### config.mk
export PLATFORM = ihp-sg13g2
export DESIGN_NAME = mem_access_unit
export DESIGN_NICKNAME = d
export VERILOG_FILES = /design/src/rtl/mem_access_unit.sv
export SDC_FILE = /design/constraint.sdc
export NUM_CORES = 1
export LEC_CHECK = 0
export BUFFER_PORTS_ARGS = -buffer_cell sg13g2_buf_2
export CELL_PAD_IN_SITES_DETAIL_PLACEMENT = 1
export CELL_PAD_IN_SITES_GLOBAL_PLACEMENT = 1
export CORE_MARGIN = 20
export CORE_UTILIZATION = 43
export DETAILED_ROUTE_END_ITERATION = 6
export GPL_TIMING_DRIVEN = 1
export PLACE_DENSITY_LB_ADDON = 0.1
export SYNTH_ARGS = -nofsm -noshare
export SYNTH_HDL_FRONTEND = slang
export SYNTH_SLANG_ARGS = --single-unit
### constraint.sdc
create_clock -name clk -period 1.65 [get_ports clk]
set_input_delay 0.33 -clock clk [delete_from_list [all_inputs] [get_ports clk]]
set_output_delay 0.33 -clock clk [all_outputs]
set_load 0.01 [all_outputs]
### src/rtl/mem_access_unit.sv
// Memory access unit: sequences loads and stores onto a doubleword memory
// with a synchronous read port, using read-modify-write for sub-doubleword stores.
// Optional feature macro: MEM_ACCESS_MISALIGN_CHECK_EN (misaligned requests
// raise MisalignExc through an EXC state instead of being force-aligned).
// Ports:
//   clk, Reset (async, active low)
//   LoadMDR, DMemWrite, tam, LoadUnsigned, Address, StoreData : request
//   MemAddr, MemWrData, MemWr, MemRdData                      : memory side
//   MDROut, Busy, Done, MisalignExc                           : status/result
module mem_access_unit (
    input  logic        clk,
    input  logic        Reset,
    input  logic        LoadMDR,
    input  logic        DMemWrite,
    input  logic [1:0]  tam,
    input  logic        LoadUnsigned,
    input  logic [63:0] Address,
    input  logic [63:0] StoreData,
    output logic [63:0] MemAddr,
    output logic [63:0] MemWrData,
    output logic        MemWr,
    input  logic [63:0] MemRdData,
    output logic [63:0] MDROut,
    output logic        Busy,
    output logic        Done,
    output logic        MisalignExc
);

`ifdef MEM_ACCESS_MISALIGN_CHECK_EN
    typedef enum logic [2:0] {
        IDLE, RD, CAP, MERGE, WR, EXC
    } state_t;
`else
    typedef enum logic [2:0] {
        IDLE, RD, CAP, MERGE, WR
    } state_t;
`endif

    state_t      state_q, state_d;
    logic [63:0] addr_q;
    logic [1:0]  tam_q;
    logic        uns_q;
    logic [63:0] sdata_q;
    logic        st_q;
    logic [63:0] mdr_q;
    logic [63:0] wdata_q;
    logic        done_q, done_d;
    logic        accept;

    logic [2:0]  off;
    logic [63:0] shifted;
    logic [63:0] ext;
    logic [7:0]  bmask;
    logic [7:0]  bmask_sh;
    logic [63:0] bitmask;
    logic [63:0] sd_sh;
    logic [63:0] merged;

`ifdef MEM_ACCESS_MISALIGN_CHECK_EN
    logic mis;

    always_comb begin
        case (tam)
            2'b00:   mis = |Address[2:0];
            2'b01:   mis = |Address[1:0];
            2'b10:   mis = Address[0];
            default: mis = 1'b0;
        endcase
    end
`endif

    // FSM state register
    always_ff @(posedge clk or negedge Reset) begin
        if (!Reset) begin
            state_q <= IDLE;
        end else begin
            state_q <= state_d;
        end
    end

    // FSM next state and control outputs
    always_comb begin
        state_d     = state_q;
        accept      = 1'b0;
        done_d      = 1'b0;
        MemWr       = 1'b0;
        MisalignExc = 1'b0;
        case (state_q)
            IDLE: begin
                if (LoadMDR || DMemWrite) begin
                    accept = 1'b1;
`ifdef MEM_ACCESS_MISALIGN_CHECK_EN
                    if (mis) begin
                        state_d = EXC;
                    end else
`endif
                    if (DMemWrite) begin
                        state_d = (tam == 2'b00) ? WR : RD;
                    end else begin
                        state_d = RD;
                    end
                end
            end
            RD:    state_d = st_q ? MERGE : CAP;
            CAP: begin
                done_d  = 1'b1;
                state_d = IDLE;
            end
            MERGE: state_d = WR;
            WR: begin
                MemWr   = 1'b1;
                done_d  = 1'b1;
                state_d = IDLE;
            end
`ifdef MEM_ACCESS_MISALIGN_CHECK_EN
            EXC: begin
                MisalignExc = 1'b1;
                state_d     = IDLE;
            end
`endif
            default: state_d = IDLE;
        endcase
    end

    // Byte offset; without the check the bits below the access
    // size are dropped so the access is naturally aligned.
    always_comb begin
        off = addr_q[2:0];
`ifndef MEM_ACCESS_MISALIGN_CHECK_EN
        case (tam_q)
            2'b00:   off = 3'b000;
            2'b01:   off = {addr_q[2], 2'b00};
            2'b10:   off = {addr_q[2:1], 1'b0};
            default: off = addr_q[2:0];
        endcase
`endif
    end

    // Load extraction
    always_comb begin
        shifted = MemRdData >> {off, 3'b000};
        case (tam_q)
            2'b00: ext = shifted;
            2'b01: ext = uns_q ? {32'd0, shifted[31:0]}
                               : {{32{shifted[31]}}, shifted[31:0]};
            2'b10: ext = uns_q ? {48'd0, shifted[15:0]}
                               : {{48{shifted[15]}}, shifted[15:0]};
            default: ext = uns_q ? {56'd0, shifted[7:0]}
                                 : {{56{shifted[7]}}, shifted[7:0]};
        endcase
    end

    // Store merge: byte-lane mask placed at the offset
    always_comb begin
        case (tam_q)
            2'b00:   bmask = 8'hFF;
            2'b01:   bmask = 8'h0F;
            2'b10:   bmask = 8'h03;
            default: bmask = 8'h01;
        endcase
        bmask_sh = bmask << off;
        for (int i = 0; i < 8; i++) begin
            bitmask[i*8 +: 8] = {8{bmask_sh[i]}};
        end
        sd_sh  = sdata_q << {off, 3'b000};
        merged = (MemRdData & ~bitmask) | (sd_sh & bitmask);
    end

    // Request latch and datapath registers
    always_ff @(posedge clk or negedge Reset) begin
        if (!Reset) begin
            addr_q  <= 64'd0;
            tam_q   <= 2'b00;
            uns_q   <= 1'b0;
            sdata_q <= 64'd0;
            st_q    <= 1'b0;
            mdr_q   <= 64'd0;
            wdata_q <= 64'd0;
            done_q  <= 1'b0;
        end else begin
            done_q <= done_d;
            if (accept) begin
                addr_q  <= Address;
                tam_q   <= tam;
                uns_q   <= LoadUnsigned;
                sdata_q <= StoreData;
                st_q    <= DMemWrite;
                if (DMemWrite) begin
                    wdata_q <= StoreData;
                end
            end
            if (state_q == MERGE) begin
                wdata_q <= merged;
            end
            if (state_q == CAP) begin
                mdr_q <= ext;
            end
        end
    end

    assign MemAddr   = {addr_q[63:3], 3'b000};
    assign MemWrData = wdata_q;
    assign MDROut    = mdr_q;
    assign Busy      = (state_q != IDLE);
    assign Done      = done_q;

endmodule

== Word level (Yosys, flattened, before mapping) ==
Index checks and enable logic that the tools add are counted.

* Register bits after elaboration: 264
* Logic and storage cells: 50
* Bits of input ports: 199

* Mux-type cells: 18
* Reduce and logical (&&, ||, !) cells: 9
* Shift-type cells: 3
* Eq/ne operators: 7
* Bitwise operators: 4

{| class="wikitable"
|+ Operators by type and width
! operator !! number
|-
| 64-bit two-way mux || 6
|-
| 64-bit one-hot mux with 3 select lines || 1
|-
| 64-bit AND || 2
|-
| 64-bit NOT || 1
|-
| 64-bit OR || 1
|-
| 64-bit by 6-bit left shift with 64-bit output || 1
|-
| 64-bit by 6-bit >> shifter with 64-bit output || 1
|-
| 8-bit one-hot mux with 3 select lines || 1
|-
| 3-bit one-hot mux with 3 select lines || 2
|-
| 3-bit two-way mux || 3
|-
| 8-bit by 3-bit left shift with 8-bit output || 1
|-
| 3-bit by 2-bit == test with 1-bit output, second input constant || 2
|-
| 1-bit two-way mux || 5
|-
| 2-bit logical NOT || 2
|-
| 2-bit nonzero test || 2
|-
| 3-bit by 1-bit == test with 1-bit output, second input constant || 1
|-
| 3-bit == test, second input constant || 1
|-
| 3-bit logical NOT || 1
|-
| 3-bit nonzero test || 1
|-
| 2-bit by 1-bit == test with 1-bit output, second input constant || 1
|-
| 2-bit == test, second input constant || 1
|-
| 2-bit != test, second input constant || 1
|-
| 2-bit AND reduction || 1
|-
| 2-bit OR reduction || 1
|-
| 1-bit logical OR || 1
|}

== Longest topological paths before layout ==
* Depth after elaboration: 7
* Depth in mapped cells: 11

== Worst setup path after synthesis ==
Ideal clock, no wire load.

* Path type: flip-flop to flip-flop
* Start: register tam_q[1]
* End: register mdr_q[22] (netlist: MDROut[22])
* Slack: 188 ps
* Data arrival time: 1335 ps
* Cell stages (with the launch flop): 11
* Period minus slack after synthesis: 1462 ps
* Buffers on the path: 4
* Library setup time: 127 ps
* Path through: dfrbpq_1 > buf_8 > nand3_1 > buf_4 > mux4_1 > a221oi_1 > a21oi_2 > nor2b_1 > buf_4 > buf_8 > a22oi_1

* Word-level cells in the longest chain between the ends: 5
* Elaborated cells between the ends (all ways): 9
* Classes of those cells: eq/ne (2); shift (1); mux (5); reduce/logical (1)

{| class="wikitable"
|+ RTL lines
! what !! line !! RTL
|-
| start, declared || 41 || <nowiki>logic [1:0] tam_q;</nowiki>
|-
| start signal, assigned || 184 || <nowiki>tam_q <= tam;</nowiki>
|-
| 2-bit == test, or another cell as far along || 130, 142 ||
|-
| 3-bit one-hot mux with 3 select lines || 130 || <nowiki>case (tam_q)</nowiki>
|-
| 64-bit by 6-bit >> shifter with 64-bit output || 141 || <nowiki>shifted = MemRdData >> {off, 3'b000};</nowiki>
|-
| 64-bit two-way mux (on tied branches) || 148, 144, 146 ||
|-
| 64-bit one-hot mux with 3 select lines (*) || 142 || <nowiki>case (tam_q)</nowiki>
|-
| end signal, assigned || 196 || <nowiki>mdr_q <= ext;</nowiki>
|-
| end, declared || 45 || <nowiki>logic [63:0] mdr_q;</nowiki>
|}

Mark *: on every way between the ends. The rest lies on a longest branch, timed or not.
A chain may end at the register's enable or synchronous reset.

== Worst setup path after layout ==
* Start: register tam_q[1]
* End: register wdata_q[43] (netlist: MemWrData[43])

* Word-level cells in the longest chain between the ends: 7
* Elaborated cells between the ends (all ways): 12
* Classes of those cells: eq/ne (2); shift (2); mux (3); bitwise (4); reduce/logical (1)

{| class="wikitable"
|+ RTL lines
! what !! line !! RTL
|-
| branches (longest 5 deep; another with 64-bit by 6-bit left shift with 64-bit output) || n/a ||
|-
| 64-bit OR (*) || 166 || <nowiki>merged = (MemRdData & ~bitmask) | (sd_sh & bitmask);</nowiki>
|-
| 64-bit two-way mux (*) || 192 || <nowiki>if (state_q == MERGE) begin</nowiki>
|-
| end signal, assigned || 189 || <nowiki>wdata_q <= StoreData;</nowiki>
|-
| end signal, assigned || 193 || <nowiki>wdata_q <= merged;</nowiki>
|-
| end, declared || 46 || <nowiki>logic [63:0] wdata_q;</nowiki>
|}

Every way passes the cells marked *.

==> impl_metrics.json <==
{
  "die_x_um": 283,
  "syn_avg_cell_area_um2": 17.6,
  "synth_area_um2": 25400,
  "cts.root.buffer_cell": "buf_8",
  "setup_slack_ns": 0.0660,
  "cap_violations": 0,
  "worst_pin_slew_ns": 0.357,
  "start_util_pct": 44.0,
  "h-tree-depth": 3,
  "metal2_length_um": 39000,
  "synth.distinct_cells": 32,
  "hp-class": "in -> reg",
  "dieArea_um2": 80200,
  "num_antenna_cells": 0,
  "setup_viol": 0,
  "grt_pass1_vias": 13620,
  "critPathMaxStageDelay_ns": 0.21,
  "critical_path_class": "reg -> reg",
  "pre_cts_ws_ns": -0.0883,
  "crit_arrival_ns": 1.77,
  "yosysMostFrequentCell": "dfrbpq_1",
  "gp_congestion": 0.583,
  "drtIter0Drc": 726,
  "crit_chain": "buf_2 > nand2_1 > buf_2 > buf_1 > buf_1 > a21o_1 > a221oi_1 > a21oi_1",
  "critPathMaxFanout": 7,
  "yosys_warnings": 1,
  "wl_metal3_um": 39400,
  "fmax_mhz": 631,
  "wl_per_cell_um": 41.6,
  "fin_crit_ns": 1.58,
  "relSlewSlack_pct": 85.8,
  "cts_buffers": 42,
  "fin_crit_sh_pct": 96.0,
  "hold_ws_ns": 0.199,
  "nNetsFinal": 2153,
  "gr-usage-all-layers_pct": 12.8,
  "numPortBuffers": 390,
  "clkSlewWorstSetupHoldPaths_ns": 0.03,
  "io_pins": 395,
  "metal4_length_um": 3080,
  "clockBufferDepth": 3,
  "synth_seq_area_share_pct": 50.8,
  "synth_flop_cell": "dfrbpq_1",
  "routed_wl_um": 81500,
  "drv_slew": 0,
  "power_per_cell_area_nw_per_um2": 1050,
  "ys_seq_elements": 264,
  "ir_drop_v": 0.0134,
  "drv_fanout": 0,
  "antenna_found_initial": 0,
  "yosysTopAreaCell": "dfrbpq_1",
  "core_um2": 57800,
  "critical_path.endpoint_type": "register",
  "critPathLaunchType": "register",
  "fillCellCount": 3748,
  "grt_pass1_wl_um": 114000,
  "grt_max_degree": 9,
  "crit_slowest_cell": "a221oi_1",
  "synth_commonest_cells": "264 x dfrbpq_1, 218 x mux2_1, 160 x buf_1",
  "vias_per_cell": 6.52,
  "cts-hold-fix-buffers": 0,
  "overflow": 0,
  "hold_viol_final": 0,
  "dr.pass1.iters": 4,
  "insertion_delay_ns": 0.32,
  "cts_tree": "built",
  "synth_top_area_share_pct": 50.8,
  "drive_gt1_share_pct": 27.3,
  "finalSetupTns_ns": 0,
  "dp_cells": 1906,
  "cp.required_ns": 1.84,
  "cts.sinks": 264,
  "die_h_um": 283,
  "placementRows": 63,
  "vias": 12776,
  "power.static_leakage_nw": 1670,
  "synthTopCellsByArea": "dfrbpq_1 51%, mux2_1 16%, buf_1 4.6%",
  "fin_skew_ns": 0.00962,
  "drc_errors": 0,
  "status": "finished clean",
  "place_hpwl_um": 68100,
  "ant_nets": 0,
  "netlist_instances": 1442,
  "tap_cells": 0,
  "layoutNonFillerInstCount": 1959,
  "syn2layout_area_growth_pct": 25.7
}
## flip-flops by register name, indices dropped and copies added, names as in the netlist
signal,count
Done,1
MDROut,64
MemWrData,64
addr_q,64
sdata_q,64
st_q,1
state_q,3
tam_q,2
uns_q,1
## repair_timing
item / in CTS / in global routing
gates resized for setup: 0 / 19
endpoints found under the hold margin: 0 / 0
endpoints found under the setup margin: 29 / 57
setup buffers: 1 / 3
pin swaps: 1 / 7
## worst paths after layout
check | startpoint | to | slack, ns | depth (start not counted)
min reg2reg | MDROut[6] | MDROut[6] | 0.29 | 2
max | tam_q[1] | MemWrData[43] | 0.07 | 8
max in group asynchronous | Reset | MDROut[29] | 0.76 | 3
min | Address[1] | addr_q[1] | 0.20 | 3
min in group asynchronous | Reset | MDROut[4] | 0.34 | 1
max reg2reg | tam_q[1] | MemWrData[43] | 0.07 | 8
## cell type report
cell class	instances	area [um2]	area share, %
flip-flops and latches	264	12900	40.5
multi-input cells	916	10600	33.3
tie cells	4	29.0	0.0908
inverters	79	432	1.35
repair buffers	647	5910	18.5
clock buffers	49	2030	6.34
## cell usage in the layout, fill, tap and decap left out, drive strengths merged, types with 41 or more instances in the layout
cell,n
o21ai,120
a21oi,104
and2,41
a22oi,101
nor2,46
dfrbpq,264
nand2,140
mux2,218
buf,696
inv,79
nand2b,51
## worst max-delay path, delay by kind of cell (launching register included)
kind                   cells  cell delay [ns]
AOI/OAI and AO/OA          3             0.41
DFF                        1             0.20
and+or+nand+nor            1             0.20
buffers and inverters      4             0.65
## per-stage QoR
step / util (%) / instance area [um2] / total power [mW]
final: 55.3 / 32000 / 33.6
after global routing: 55.3 / 32000 / 35.1
after CTS: 55.2 / 31900 / 33.5
after detailed placement: 51.6 / 29900 / 27.5
after global placement: 51.6 / 29900 / 27.2
after floorplan: - / 25500 / 22.1
## layer usage
metal | share of wire [%] | vias to the layer above | GRT usage, %
Metal2 | 48 | 6216 | 29.4
Metal3 | 48 | 331 | 22.3
Metal5 | 0 | - | 0
Metal1 | - | 6229 | -
Metal4 | 3.8 | 0 | 0.472
## logic make-up after synthesis
group | Yosys count | synth area share (%)
AOI/OAI and AO/OA | 362 | 14.4
buffers and inverters | 261 | 7.34
DFF | 264 | 50.8
muxes | 227 | 16.9
other | 1 | 0.0285
and+or+nand+nor | 327 | 10.6
## where the power goes
part	internal [mW]	total, mW	switching [mW]
clock network	3.91	5.90	2.00
registers	13.2	14.7	1.49
logic	6.21	13.0	6.75
Power figures use the tool's default switching activity.
